**config.mk**
```make
export PLATFORM = ihp-sg13g2
export DESIGN_NAME = op_code
export DESIGN_NICKNAME = d
export VERILOG_FILES = /design/src/rtl/op_code.sv
export SDC_FILE = /design/constraint.sdc
export NUM_CORES = 1
export LEC_CHECK = 0
export BUFFER_PORTS_ARGS = -buffer_cell sg13g2_buf_1
export CAP_MARGIN = 5
export CORE_AREA = 25 25 88 91
export DETAILED_ROUTE_END_ITERATION = 6
export DIE_AREA = 0 0 113 116
export SLEW_MARGIN = 20
export SYNTH_ARGS = -nofsm -noshare
export SYNTH_HDL_FRONTEND = slang
export SYNTH_SLANG_ARGS = --single-unit
```
**constraint.sdc**
```tcl
create_clock -name clk -period 0.9 [get_ports clk]
set_clock_uncertainty 0.1 [all_clocks]
set_input_delay 0.09 -clock clk [delete_from_list [all_inputs] [get_ports clk]]
set_output_delay 0.09 -clock clk [all_outputs]
set_load 0.01 [all_outputs]
```
**src/rtl/op_code.sv**
```systemverilog
// 3-bit to 8-line one-hot opcode decoder with registered outputs, valid and change-detect strobes.
// Optional per-opcode saturating usage counters are enabled by defining OP_CODE_STATS_EN.
module op_code (
    input  logic       clk,
    input  logic       rst_n,
    input  logic       en,
    input  logic       A,
    input  logic       B,
    input  logic       C,
`ifdef OP_CODE_STATS_EN
    input  logic [2:0] sel,
    output logic [7:0] count,
`endif
    output logic [7:0] opCode,
    output logic       valid,
    output logic       changed
);

    typedef enum logic {
        LAST_EMPTY,
        LAST_LOADED
    } last_state_t;

    last_state_t last_state;
    logic [2:0]  last_code;
    logic [2:0]  code;
    logic [7:0]  onehot;
    logic        differs;

    always_comb begin
        code    = {A, B, C};
        onehot  = 8'(1) << code;
        differs = (last_state == LAST_EMPTY) || (code != last_code);
    end

    always_ff @(posedge clk or negedge rst_n) begin
        if (!rst_n) begin
            opCode     <= '0;
            valid      <= 1'b0;
            changed    <= 1'b0;
            last_code  <= '0;
            last_state <= LAST_EMPTY;
        end else if (en) begin
            opCode     <= onehot;
            valid      <= 1'b1;
            changed    <= differs;
            last_code  <= code;
            last_state <= LAST_LOADED;
        end else begin
            valid      <= 1'b0;
            changed    <= 1'b0;
        end
    end

`ifdef OP_CODE_STATS_EN
    logic [7:0] counters [8];

    // Counters stick at 8'hFF rather than wrapping.
    always_ff @(posedge clk or negedge rst_n) begin
        if (!rst_n) begin
            for (int unsigned i = 0; i < 8; i++) begin
                counters[i] <= '0;
            end
        end else if (en && (counters[code] != 8'hFF)) begin
            counters[code] <= counters[code] + 8'd1;
        end
    end

    always_comb begin
        count = counters[sel];
    end
`endif

endmodule

```
**ihp-sg13g2_excerpts/config.mk**
```make
# Excerpt of ihp-sg13g2/config.mk
# The design's config.mk overrides what is set with ?=.
export DONT_USE_CELLS += \
sg13g2_lgcp_1 \
sg13g2_sighold \
sg13g2_slgcp_1 \
sg13g2_dfrbp_2
export MIN_ROUTING_LAYER    ?= Metal2
export MAX_ROUTING_LAYER    ?= Metal5
```
**ihp-sg13g2_excerpts/tech.lef**
```lef
# Excerpt of ihp-sg13g2/lef/sg13g2_tech.lef
LAYER Metal2
  TYPE ROUTING ;
  DIRECTION VERTICAL ;
  PITCH 0.48 ;
  WIDTH 0.20 ;
END Metal2
LAYER Metal3
  TYPE ROUTING ;
  DIRECTION HORIZONTAL ;
  PITCH 0.42 ;
  WIDTH 0.20 ;
END Metal3
LAYER Metal4
  TYPE ROUTING ;
  DIRECTION VERTICAL ;
  PITCH 0.48 ;
  WIDTH 0.20 ;
END Metal4
LAYER Metal5
  TYPE ROUTING ;
  DIRECTION HORIZONTAL ;
  PITCH 0.42 ;
  WIDTH 0.20 ;
END Metal5
# Excerpt of ihp-sg13g2/lef/sg13g2_stdcell.lef
SITE CoreSite
  CLASS CORE ;
  SIZE 0.48 BY 3.78 ;
END CoreSite
```
**ihp-sg13g2_excerpts/setRC.tcl**
```tcl
# Excerpt of ihp-sg13g2/setRC.tcl
# Resistance in kohm and capacitance in pF, per um of wire. Final timing uses extracted values instead.
set_layer_rc -layer Metal2 -resistance 2.53519E-03 -capacitance 1.69121E-04
set_layer_rc -layer Metal3 -resistance 1.54329E-03 -capacitance 1.82832E-04
set_layer_rc -layer Metal4 -resistance 6.31424E-04 -capacitance 1.66454E-04
set_layer_rc -layer Metal5 -resistance 6.84051E-04 -capacitance 8.57431E-05
set_wire_rc -signal -resistance 2.07259E-03 -capacitance 1.73072E-04
set_wire_rc -clock -resistance 2.48603E-03 -capacitance 1.44812E-04
```
**ihp-sg13g2_excerpts/cells.lib**
```liberty
/* Excerpt of the cell library that the flow read, with its values unchanged. It holds, for a
   selection of cell families, the type with the most instances after synthesis (run 1). Some cells
   of the worst setup path after layout (run 1) are included. Delay tables are given for some arcs
   of that path, cut to the rows and columns near its slews and loads. Of an arc's conditions, only
   those that set its delay on the path are kept. The other tables are samples, cut to their first
   index points. Other cells, attributes and tables are omitted. */
/* ihp-sg13g2/lib/sg13g2_stdcell_typ_1p20V_25C.lib */
library (sg13g2_stdcell_typ_1p20V_25C) {
  delay_model : table_lookup;
  capacitive_load_unit (1,pf);
  leakage_power_unit : "1pW";
  time_unit : "1ns";
  voltage_unit : "1V";
  input_threshold_pct_fall : 50;
  input_threshold_pct_rise : 50;
  nom_temperature : 25;
  nom_voltage : 1.2;
  output_threshold_pct_fall : 50;
  output_threshold_pct_rise : 50;
  slew_lower_threshold_pct_fall : 20;
  slew_lower_threshold_pct_rise : 20;
  slew_upper_threshold_pct_fall : 80;
  slew_upper_threshold_pct_rise : 80;
  operating_conditions (sg13g2_stdcell_typ_1p20V_25C) {
    process : 1;
    temperature : 25;
    voltage : 1.2;
  }
  lu_table_template (TIMING_DELAY_7x7ds1) {
    variable_1 : input_net_transition;
    variable_2 : total_output_net_capacitance;
  }
  power_lut_template (passive_POWER_7x1ds1) {
    variable_1 : input_transition_time;
  }
  cell (sg13g2_and2_1) {
    area : 9.072;
    pin (X) {
      direction : "output";
      function : "(A*B)";
      timing () {
        related_pin : "B";
        timing_sense : positive_unate;
        timing_type : combinational;
        cell_fall (TIMING_DELAY_7x7ds1) {
          index_1 ("0.0186, 0.0966");
          index_2 ("0.001, 0.0234, 0.039");
          values ( \
            "0.0614448, 0.117965, 0.153018", \
            "0.0973659, 0.155017, 0.190214" \
          );
        }
      }
    }
    pin (A) {
      direction : "input";
      capacitance : 0.00254256;
    }
    pin (B) {
      direction : "input";
      capacitance : 0.00253612;
    }
  }
  cell (sg13g2_buf_8) {
    area : 23.5872;
    cell_leakage_power : 692.69;
    pin (X) {
      direction : "output";
      function : "A";
    }
    pin (A) {
      direction : "input";
      capacitance : 0.00856578;
    }
  }
  cell (sg13g2_dfrbpq_1) {
    area : 48.9888;
    cell_leakage_power : 510.516;
    pin (Q) {
      direction : "output";
      function : "IQ";
      timing () {
        related_pin : "CLK";
        timing_sense : non_unate;
        timing_type : rising_edge;
        cell_rise (TIMING_DELAY_7x7ds1) {
          index_1 ("0.0186, 0.0966");
          index_2 ("0.001, 0.0234");
          values ( \
            "0.156312, 0.221556", \
            "0.193883, 0.259702" \
          );
        }
      }
    }
    pin (CLK) {
      direction : "input";
      capacitance : 0.00276968;
      internal_power () {
        rise_power (passive_POWER_7x1ds1) {
          index_1 ("0.0186, 0.0966, 0.174");
          values ( \
            "0.0110468, 0.0106605, 0.0106869" \
          );
        }
      }
    }
    pin (D) {
      direction : "input";
      capacitance : 0.00141962;
    }
    pin (RESET_B) {
      direction : "input";
      capacitance : 0.00508666;
    }
    ff (IQ,IQN) {
      clear : "RESET_B'";
      clocked_on : "CLK";
      next_state : "D";
    }
  }
  cell (sg13g2_nand2b_1) {
    area : 9.072;
    cell_leakage_power : 128.618;
    pin (Y) {
      direction : "output";
      function : "!(!A_N*B)";
    }
    pin (A_N) {
      direction : "input";
      capacitance : 0.00224218;
    }
    pin (B) {
      direction : "input";
      capacitance : 0.00302537;
    }
  }
  cell (sg13g2_nand4_1) {
    area : 10.8864;
    pin (Y) {
      direction : "output";
      function : "!(A*B*C*D)";
      timing () {
        related_pin : "D";
        timing_sense : negative_unate;
        timing_type : combinational;
        cell_fall (TIMING_DELAY_7x7ds1) {
          index_1 ("0.0186, 0.0966");
          index_2 ("0.001, 0.0234");
          values ( \
            "0.0829563, 0.26089", \
            "0.108794, 0.289985" \
          );
        }
      }
    }
    pin (A) {
      direction : "input";
      capacitance : 0.00287103;
    }
    pin (B) {
      direction : "input";
      capacitance : 0.00301034;
    }
    pin (C) {
      direction : "input";
      capacitance : 0.00302907;
    }
    pin (D) {
      direction : "input";
      capacitance : 0.00299934;
    }
  }
  cell (sg13g2_o21ai_1) {
    area : 9.072;
    cell_leakage_power : 126.64;
    pin (Y) {
      direction : "output";
      function : "!((A1+A2)*B1)";
    }
    pin (A1) {
      direction : "input";
      capacitance : 0.00337155;
    }
    pin (A2) {
      direction : "input";
      capacitance : 0.0033406;
    }
    pin (B1) {
      direction : "input";
      capacitance : 0.00320963;
    }
  }
  cell (sg13g2_xnor2_1) {
    area : 14.5152;
    cell_leakage_power : 194.767;
    pin (Y) {
      direction : "output";
      function : "!(A^B)";
      timing () {
        related_pin : "B";
        timing_sense : positive_unate;
        timing_type : combinational;
        when : "A";
        cell_rise (TIMING_DELAY_7x7ds1) {
          index_1 ("0.0186, 0.0966, 0.174");
          index_2 ("0.001, 0.0234, 0.039");
          values ( \
            "0.0680719, 0.134896, 0.177704", \
            "0.100331, 0.168662, 0.211868", \
            "0.121679, 0.190904, 0.234317" \
          );
        }
      }
    }
    pin (A) {
      direction : "input";
      capacitance : 0.00562179;
    }
    pin (B) {
      direction : "input";
      capacitance : 0.00508831;
    }
  }
}
```
; Word level (Yosys, flattened, before mapping)
; Index checks and enable logic that the tools add are counted.
[classes]
n_shift = 1
n_mux = 2
n_reduce_logical = 1
bitwise_logic = 1
n_eq_ne = 1
[ops]
columns = operator, count
row1 = << shifter 1 x 3 -> 8 bit (first input constant), 1
row2 = != test 3 bit, 1
row3 = 2-to-1 mux 1 bit, 2
row4 = logical OR 1 bit, 1
row5 = NOT 1 bit, 1
[totals]
in_bits = 6
out_inout_bits = 10
ff_bits = 14

; Logic depth before layout (Yosys ltp)
; Gate-level depths: netlist (run 1).
[logic_depth]
ltp_word = 3
mapped_depth = 4
ltp_nobuf = 3

; Least setup slack after synthesis (run 1)
; OpenSTA, ideal clock, no wires.
[synth_path]
path_type = register to register
startpoint = reg last_code[0]
endpoint = reg changed
setup_time_ns = 0.117
path_buffers = 0
stages_incl_launch_ff = 4
setup_slack_ns = 0.235
period_less_slack_ns = 0.665
arrival_time_ns = 0.448
path_cell_list = dfrbpq_1 xnor2_1 nand4_1 and2_1
[synth_between]
elab_chain_len = 3
[synth_rtl]
columns = item, line_no
row1 = from (decl), 25  ; logic [2:0] last_code;
row2 = from (signal assigned), 47  ; last_code <= code;
row3 = != test 3 bit, 33  ; differs = (last_state == LAST_EMPTY) || (code != last_code);
row4 = logical OR 1 bit, 33
row5 = 2-to-1 mux 1 bit, 43  ; end else if (en) begin
row6 = to (signal assigned), 46  ; changed <= differs;
row7 = to (decl), 16  ; output logic changed
; Every way passes these cells.
; A chain may end at the register's enable or synchronous reset.

; Worst setup path after layout (run 1)
; Ends and elaborated chain as after synthesis.

; Use of the excerpt's cells after synthesis (run 1)
[synth_cell_usage]
columns = cell_type, count, total_area_um2
row1 = dfrbpq_1, 14, 685.8
row2 = nand2b_1, 12, 108.9
row3 = o21ai_1, 10, 90.7
row4 = xnor2_1, 3, 43.5
row5 = buf_8, 2, 47.2
row6 = nand4_1, 1, 10.9
row7 = and2_1, 1, 9.1
row8 = types not in the excerpt (5), 8, 70.8
row9 = all cells, 51, 1066.9

; Slew, load and delay along the final worst setup path (run 1)
; Extracted parasitics: loads include the wires, and delays are computed at the effective capacitance, not at the whole load.
[layout_launch]
path_type = register to register
launch_clk_at_ns = 0.1634
[layout_arcs]
columns = cell_type, pins, edges, input_wire_delay_ns, input_transition_ns, fanout, load_cap_pF, cell_delay_ns
row1 = dfrbpq_1, CLK to Q, rise to rise, 0.0000, 0.0638, 2, 0.0112, 0.2079
row2 = xnor2_1, B to Y, rise to rise, 0.0001, 0.0547, 1, 0.0044, 0.0934
row3 = nand4_1, D to Y, rise to fall, 0.0000, 0.0724, 1, 0.0033, 0.1194
row4 = and2_1, B to X, fall to fall, 0.0000, 0.0780, 1, 0.0020, 0.0912
[layout_capture]
arrival_time_ns = 0.6755
t_required_ns = 0.8700
setup_slack_ns = 0.1945

==> flow_metrics.env, run 1 <==
export IMPL_rsz0062_at_grt="no"
export IMPL_synth_top_area_share_pct=64.3
export IMPL_avgRoutedWirePerCell_um=26.6
export IMPL_numCtsBuffers=3
export IMPL_syn_cell_area_mm2=0.00107
export IMPL_rows=17
export IMPL_clk_pin_slew_ps=70
export IMPL_outcome="completed"
export IMPL_gp_congestion=0.490
export IMPL_slowest_delay_ps=210
export IMPL_synth_commonest_cells="dfrbpq_1, nand2b_1, o21ai_1, nand2_1, xnor2_1"
export IMPL_wl_metal2_um=938
export IMPL_nFillCells=278
export IMPL_die_area_mm2=0.0131
export IMPL_htree_levels=1
export IMPL_antenna_found_initial=0
export IMPL_post_cts_setup_buffer_count=0
export IMPL_yosys_top_cells_area="dfrbpq_1, nand2b_1, o21ai_1"
export IMPL_holdBufCountCts=0
export IMPL_worstMarginPinSlew_ps=208
export IMPL_final_cells=70
export IMPL_crit_fanout=2
export IMPL_grt_pass1_wl_mm=2.71
export IMPL_gr_total_overflow=0
export IMPL_layout_min_cycle_time_ps=705
export IMPL_cts_buffer_depth=2
export IMPL_post_place_cells=67
export IMPL_drv_fanout=0
export IMPL_maxCapViolCount=0
export IMPL_ir_drop_uv=2300
export IMPL_worst_path_buf_inv=0
export IMPL_wl_metal3_um=923
export IMPL_grt_total_usage_pct=2.04
export IMPL_hold_viol_final=0
export IMPL_tap_cell_count=0
export IMPL_post_dp_hpwl_mm=1.58
export IMPL_worstHoldPathType="input pin to register"
export IMPL_cts_root_buf="buf_2"
export IMPL_synth_area_per_cell_um2=20.9
export IMPL_dr_pass1_iters=3
export IMPL_crit_required_ps=870
export IMPL_synth_top_area_cell="dfrbpq_1"
export IMPL_syn_nets=57
export IMPL_timing_worst_setup_path_type="register to register"
export IMPL_critPathSlowestCell="dfrbpq_1"
export IMPL_cp_start_kind="register"
export IMPL_yosysWarnings=1
export IMPL_synth_seq_area_share_pct=64.3
export IMPL_leakage_uw=0.179
export IMPL_grt_max_degree=9
export IMPL_slew_violations=0
export IMPL_p_per_area_mw_per_mm2=961
export IMPL_die_w_um=113
export IMPL_cts_tree="built"
export IMPL_slew_headroom_pct=91.7
export IMPL_cts_sinks=14
export IMPL_grt_pass1_vias=417
export IMPL_synth_ff_latch_count=14
export IMPL_top_layer="Metal3"
export IMPL_fp_dieH_um=116
export IMPL_first_iter_violations=24
export IMPL_insertedDiodeCount=0
export IMPL_crit_family="flip-flops"
export IMPL_core_mm2=0.00401
export IMPL_clock_latency_ps=170
export IMPL_area_growth_pct=12.1
export IMPL_path_cells="xnor2_1 -> nand4_1 -> and2_1"
export IMPL_start_util_pct=26.6
export IMPL_ys_flop_type="dfrbpq_1"
export IMPL_vias_per_cell=5.46
export IMPL_synth_most_common_cell="dfrbpq_1"
export IMPL_io_buffer_count=15
export IMPL_synth_distinct_cells=12
export IMPL_critPathCaptureType="register"
export IMPL_fin_tns_setup_ps=0
export IMPL_vias=382
export IMPL_ios=16
export IMPL_wl_metal4_um=0
export IMPL_max_freq_mhz=1420
export IMPL_crit_arrival_ps=680
export IMPL_postRouteAntennaNets=0
export IMPL_finalSetupViolations=0
export IMPL_syn_inst=51
export IMPL_drive_gt1_share_pct=8.57
export IMPL_ctsResizeCount=0
export IMPL_min_period_over_period_pct=78.4
export IMPL_nets=78
export IMPL_drc=0
export IMPL_totalWireLength_mm=1.86
-- stage by stage --
step,worst slack (ps),total power [uW],utilization (%),area [um^2],hold WS (ps)
3_3_place_gp,151,990,29.1,1170,178
4_1_cts,187,1160,29.8,1200,77.8
6_report,195,1150,29.8,1200,75.7
3_5_place_dp,56.6,992,29.1,1170,184
2_1_floorplan,235,951,-,1070,22.2
5_1_grt,155,1190,29.8,1200,74.7
-- power by group --
group | switching, uW | internal [uW]
sequential | 11.6 | 867
combinational | 50.8 | 44.4
clock | 108 | 66.9
-- kinds of logic (layout without fill, tap and decap cells) --
| kind of cell | after synthesis | in the layout | share of synthesized area, % |
|---|---|---|---|
| AND/OR/NAND/NOR | 19 | 19 | 16.0 |
| XOR/XNOR | 3 | 3 | 4.08 |
| flip-flops | 14 | 14 | 64.3 |
| buffers and inverters | 4 | 23 | 5.44 |
| multiplexers | 1 | 1 | 1.70 |
| AO/OA/AOI/OAI | 10 | 10 | 8.50 |
-- cell usage in the layout (no fill, tap or decap), types with 2 or more instances in the layout --
master	Yosys	routed
nand2b_1	12	12
buf_1	0	16
dfrbpq_1	14	14
xnor2_1	3	3
nand2_1	3	3
o21ai_1	10	10
buf_2	0	4
inv_1	2	2
-- path summary, 6_finish.rpt --
path	slack [ps]	endpoint	start	cells after the start
worst max register to register	190	changed$_DFF_PN0_	last_code[0]$_DFFE_PN0P_	3
worst min-delay path	80	last_code[2]$_DFFE_PN0P_	A	3
max in group asynchronous	420	opCode[3]$_DFFE_PN0P_	rst_n	2
worst max-delay path	190	changed$_DFF_PN0_	last_code[0]$_DFFE_PN0P_	3
min in group asynchronous	150	opCode[1]$_DFFE_PN0P_	rst_n	1
worst min register to register	200	opCode[5]$_DFFE_PN0P_	opCode[5]$_DFFE_PN0P_	2
-- layer usage --
metal,track usage [%],vias up
Metal2,4.25,165
Metal4,0,0
Metal5,0,-
Metal1,-,217
Metal3,3.92,0
-- sequential cells by signal (all words and copies together), names as in the netlist --
name	count
opCode	8
last_code	3
last_state	1
changed	1
valid	1
-- final cells by class --
cell class,instances,area [um^2],area share [%]
clock buffers,3,27.2,2.28
inverters,2,10.9,0.910
multi-input cells,33,323,27.0
flip-flops and latches,14,686,57.4
repair buffers,18,149,12.4
-- worst reg2reg max path, stage delays in order, from the launching register on --
cell,delay (ps)
dfrbpq_1,210
xnor2_1,90
nand4_1,120
and2_1,90
No activity file was read; power rests on OpenSTA's default activity.
==> run 2, diff against run 1 <==
==> constraint.sdc (replaced) <==
create_clock -name clk -period 0.8 [get_ports clk]
set_clock_uncertainty 0.1 [all_clocks]
set_input_delay 0.08 -clock clk [delete_from_list [all_inputs] [get_ports clk]]
set_output_delay 0.08 -clock clk [all_outputs]
set_load 0.01 [all_outputs]
==> run 2 against run 1 <==
Worst hold slack worse by 22 ps. Via count is 0.52% higher. Largest power group unchanged. Sequential share of layout area is 1.8 points lower. Critical path type unchanged.
==> flow_metrics.env, run 2 (synthesis results as in run 1) <==
export IMPL_gr_total_overflow=0
export IMPL_ctsResizeCount=0
export IMPL_dr_pass1_iters=2
export IMPL_layout_min_cycle_time_ps=705
export IMPL_critPathCaptureType="register"
export IMPL_cts_tree="built"
export IMPL_numCtsBuffers=3
export IMPL_place_ws_ps=47.7
export IMPL_outcome="completed"
export IMPL_gp_congestion=0.490
export IMPL_totalWireLength_mm=1.88
export IMPL_grt_pass1_wl_mm=2.78
export IMPL_leakage_uw=0.177
export IMPL_reg2reg_from="last_code[1]$_DFFE_PN0P_"
export IMPL_path_cells="xnor2_1 -> nand4_1 -> and2_1"
export IMPL_die_w_um=113
export IMPL_post_dp_hpwl_mm=1.57
export IMPL_finalSetupViolations=0
export IMPL_cp_startpoint="last_code[1]$_DFFE_PN0P_"
export IMPL_p_per_area_mw_per_mm2=1060
export IMPL_maxCapViolCount=0
export IMPL_crit_required_ps=770
export IMPL_rrSetupSlack_ps=100
export IMPL_reg_top3="opCode: 8 flops, last_code: 3 flops"
export IMPL_ir_drop_uv=6720
export IMPL_area_growth_pct=15.6
export IMPL_grt_pass1_vias=421
export IMPL_multi_input_comb_area_um2=323
export IMPL_avgRoutedWirePerCell_um=25.4
export IMPL_ios=16
export IMPL_htree_levels=1
export IMPL_fp_dieH_um=116
export IMPL_reg2reg_to="changed$_DFF_PN0_"
export IMPL_cts_buffer_depth=2
export IMPL_crit_fanout=2
export IMPL_hold_viol_final=0
export IMPL_largest_reg_flops=8
export IMPL_rows=17
export IMPL_post_cts_setup_buffer_count=0
export IMPL_clock_latency_ps=170
export IMPL_r2r_cells=3
export IMPL_die_area_mm2=0.0131
export IMPL_worstHoldPathType="input pin to register"
export IMPL_antenna_found_initial=0
export IMPL_insertedDiodeCount=0
export IMPL_start_util_pct=26.6
export IMPL_first_iter_violations=22
export IMPL_clk_pin_slew_ps=70
export IMPL_core_mm2=0.00401
export IMPL_slowest_delay_ps=210
export IMPL_crit_arrival_ps=670
export IMPL_timing_worst_setup_path_type="register to register"
export IMPL_top_register="opCode"
export IMPL_fin_tns_setup_ps=0
export IMPL_io_buffer_count=15
export IMPL_min_period_over_period_pct=88.1
export IMPL_tap_cell_count=0
export IMPL_cp_start_kind="register"
export IMPL_worst_path_buf_inv=0
export IMPL_crit_cells=3
export IMPL_slew_violations=0
export IMPL_postRouteAntennaNets=0
export IMPL_grt_total_usage_pct=2.07
export IMPL_drc=0
export IMPL_vias_per_cell=5.19
export IMPL_crit_end="changed$_DFF_PN0_"
export IMPL_max_freq_mhz=1420
export IMPL_mostFrequentLayoutCells="buf_1, dfrbpq_1, nand2b_1"
export IMPL_holdBufCountCts=0
export IMPL_drv_fanout=0
export IMPL_grt_max_degree=9
export IMPL_nets=82
export IMPL_rsz0062_at_grt="no"
export IMPL_cts_sinks=14
export IMPL_cts_root_buf="buf_2"
export IMPL_critPathSlowestCell="dfrbpq_1"
export IMPL_crit_family="flip-flops"
export IMPL_worstMarginPinSlew_ps=161
export IMPL_slew_headroom_pct=93.6
export IMPL_finalWorstSetupSlack_ps=95.4
export IMPL_vias=384
export IMPL_register_area_um2=686
export IMPL_nFillCells=273
export IMPL_drive_gt1_share_pct=8.11
export IMPL_final_common_cell="buf_1"
## run 2: layer usage
layer | track usage, % | share of wire [%] | routed length, um | vias up
Metal5 | 0 | 0 | 0 | -
Metal4 | 0 | 0 | 0 | 0
Metal3 | 3.64 | 47 | 891 | 0
Metal2 | 4.75 | 53 | 985 | 162
Metal1 | - | - | - | 222
## run 2: worst min-delay path by stage
stage,slack (ps),depth (start not counted),start,endpoint
final,50,3,en,last_code[0]$_DFFE_PN0P_
after floorplan,10,0,en,valid$_DFF_PN0_
after CTS,5,2,en,valid$_DFF_PN0_
after detailed placement,180,2,opCode[5]$_DFFE_PN0P_,opCode[5]$_DFFE_PN0P_
after global placement,180,2,opCode[2]$_DFFE_PN0P_,opCode[2]$_DFFE_PN0P_
after global routing,50,3,en,last_code[0]$_DFFE_PN0P_
## run 2: where the power goes
part | switching (uW) | total [uW] | internal [uW]
sequential | 12.1 | 987 | 975
combinational | 56.5 | 111 | 54.9
clock | 128 | 204 | 75.4
total | 197 | 1300 | 1110
## run 2: final cells by class
type | instances | area share (%)
timing repair buffer | 22 | 15.1
multi-input combinational | 33 | 26.2
inverter | 2 | 0.882
sequential | 14 | 55.6
clock buffer | 3 | 2.21
## run 2: worst register-to-register path, delay by kind of cell (launching register included)
kind | cells | stage delay [ps]
xor+xnor | 1 | 90
flops | 1 | 210
simple gates | 2 | 200
## run 2: through the flow
step | util, % | cells | hold WS (ps) | power [uW] | instance area [um^2]
6_report | 30.8 | 74 | 53.6 | 1300 | 1230
4_1_cts | 30.4 | 73 | 4.99 | 1320 | 1220
3_5_place_dp | 29.7 | 70 | 182 | 1120 | 1190
2_1_floorplan | - | 51 | 12.2 | 1070 | 1070
3_3_place_gp | 29.7 | 70 | 180 | 1120 | 1190
5_1_grt | 30.8 | 74 | 51.7 | 1360 | 1230
==> run 3, diff against run 2 <==
--- a/config.mk
+++ b/config.mk
@@ -7,9 +7,10 @@
 export LEC_CHECK = 0
 export BUFFER_PORTS_ARGS = -buffer_cell sg13g2_buf_1
 export CAP_MARGIN = 5
-export CORE_AREA = 25 25 88 91
+export CORE_AREA = 35 35 98 101
 export DETAILED_ROUTE_END_ITERATION = 6
-export DIE_AREA = 0 0 113 116
+export DIE_AREA = 0 0 133 136
+export GPL_TIMING_DRIVEN = 0
 export SLEW_MARGIN = 20
 export SYNTH_ARGS = -nofsm -noshare
 export SYNTH_HDL_FRONTEND = slang
==> run 3 against run 2 <==
Clock-buffer cell count did not move. Critical path depth unchanged. Fmax is 0.29% lower. Largest cell class unchanged. Via count up 7.3%. Critical endpoint unchanged. Worst setup slack got worse by 2.1 ps. Critical path type unchanged. Cell area is 0.59% higher. Worst hold slack better by 26 ps.
==> flow_metrics.env, run 3 (synthesis results as in run 1) <==
export IMPL_outcome="completed"
export IMPL_cts_sinks=14
export IMPL_critPathCaptureType="register"
export IMPL_top_register="opCode"
export IMPL_intPower_uw=1110
export IMPL_p_sw_uw=198
export IMPL_hold_viol_final=0
export IMPL_post_dp_hpwl_mm=1.65
export IMPL_grt_max_degree=9
export IMPL_tap_cell_count=0
export IMPL_crit_family="flip-flops"
export IMPL_totalWireLength_mm=2.04
export IMPL_path_cells="xnor2_1 -> nand4_1 -> and2_1"
export IMPL_leakage_uw=0.165
export IMPL_cts_tree="built"
export IMPL_rows=16
export IMPL_multi_input_comb_area_um2=323
export IMPL_cp_start_kind="register"
export IMPL_htree_levels=1
export IMPL_vias=412
export IMPL_drv_fanout=0
export IMPL_layout_min_cycle_time_ps=707
export IMPL_io_buffer_count=15
export IMPL_p_per_area_mw_per_mm2=1050
export IMPL_gr_total_overflow=0
export IMPL_clk_pin_slew_ps=70
export IMPL_drc=0
export IMPL_rsz0062_at_grt="no"
export IMPL_worstMarginPinSlew_ps=231
export IMPL_reg_top3="opCode: 8 flops, last_code: 3 flops"
export IMPL_crit_arrival_ps=670
export IMPL_finalSetupViolations=0
export IMPL_mostFrequentLayoutCells="buf_1, dfrbpq_1, nand2b_1"
export IMPL_drive_gt1_share_pct=8.22
export IMPL_core_mm2=0.00380
export IMPL_postRouteAntennaNets=0
export IMPL_grt_pass1_vias=433
export IMPL_antenna_found_initial=0
export IMPL_crit_required_ps=770
export IMPL_numCtsBuffers=3
export IMPL_rrSetupSlack_ps=90
export IMPL_avgRoutedWirePerCell_um=28.0
export IMPL_p_total_uw=1310
export IMPL_fp_dieH_um=136
export IMPL_fin_util_pct=32.6
export IMPL_final_common_cell="buf_1"
export IMPL_worst_path_buf_inv=0
export IMPL_p_seq_share_pct=75.6
export IMPL_grt_pass1_wl_mm=3.00
export IMPL_critPathSlowestCell="dfrbpq_1"
export IMPL_clock_latency_ps=170
export IMPL_ir_drop_uv=9070
export IMPL_cts_buffer_depth=2
export IMPL_slew_headroom_pct=90.8
export IMPL_power_frac_clock_pct=15.4
export IMPL_largest_reg_flops=8
export IMPL_register_area_um2=686
export IMPL_die_w_um=133
export IMPL_nets=81
export IMPL_area_growth_pct=16.3
export IMPL_insertedDiodeCount=0
export IMPL_cts_root_buf="buf_2"
export IMPL_die_area_mm2=0.0181
export IMPL_ios=16
export IMPL_nFillCells=254
export IMPL_grt_total_usage_pct=1.58
export IMPL_first_iter_violations=11
export IMPL_slew_violations=0
export IMPL_min_period_over_period_pct=88.3
export IMPL_slowest_delay_ps=210
export IMPL_worstHoldPathType="input pin to register"
export IMPL_gp_congestion=0.484
export IMPL_vias_per_cell=5.64
export IMPL_max_freq_mhz=1420
export IMPL_timing_worst_setup_path_type="register to register"
export IMPL_switching_share_pct=15.2
export IMPL_maxCapViolCount=0
export IMPL_start_util_pct=28.1
export IMPL_crit_fanout=2
export IMPL_pwr_share_comb_pct=9.1
export IMPL_dr_pass1_iters=3
## run 3: changes by cell type in the layout (fill, tap and decap cells not counted), sizes merged
| cell | previous run | this run |
|---|---|---|
| buf | 24 | 23 |
## run 3: worst paths after layout
path | start | endpoint | cells after the start
min in group asynchronous | rst_n | last_code[1]$_DFFE_PN0P_ | 2
setup reg to reg | last_code[1]$_DFFE_PN0P_ | changed$_DFF_PN0_ | 3
hold reg to reg | opCode[3]$_DFFE_PN0P_ | opCode[3]$_DFFE_PN0P_ | 2
setup / recovery | last_code[1]$_DFFE_PN0P_ | changed$_DFF_PN0_ | 3
hold / removal | A | opCode[7]$_DFFE_PN0P_ | 3
max in group asynchronous | rst_n | opCode[1]$_DFFE_PN0P_ | 2
## run 3: timing repair
action                    in CTS  in global routing
hold buffers                   1                  0
hold endpoints to repair       1                  0
gates resized for setup        0                  0
setup buffers                  0                  0
## run 3: stage by stage
step           TNS [ps]  setup slack [ps]  instances  area, um^2  hold slack, ps
6_report              0              93.4         73        1240            79.6
5_1_grt               0              46.3         73        1240            70.0
4_1_cts               0              89.4         73        1240            75.1
3_5_place_dp       -249             -78.3         69        1200            95.4
3_3_place_gp          0              57.2         66        1180            93.3
2_1_floorplan         0               135         51        1070            12.2
## run 3: power groups by stage
stage	clock, uW	combinational (uW)	sequential [uW]
floorplan	0	59.2	1010
global placement	0	114	1000
detailed placement	0	117	1000
CTS	210	121	986
global route	233	132	986
finish	201	118	987
## run 3: cell type report
cell class	count	share of cell area [%]
repair buffers	19	11.8
inverters	2	0.877
clock buffers	3	2.19
plain buffers	2	3.80
flip-flops and latches	14	55.3
multi-input cells	33	26.0
## run 3: tightest hold or removal path: cells and delay by family
kind / cells / cell delay (ps)
compound gates: 1 / 60
buf+inv: 1 / 100
simple gates: 1 / 70
## run 3: per-layer routing
metal / routed length (um) / track usage [%] / vias to the layer above
Metal2: 999 / 3.60 / 185
Metal5: 0 / 0 / -
Metal4: 17 / 0 / 0
Metal3: 1030 / 2.81 / 6
Metal1: - / - / 221
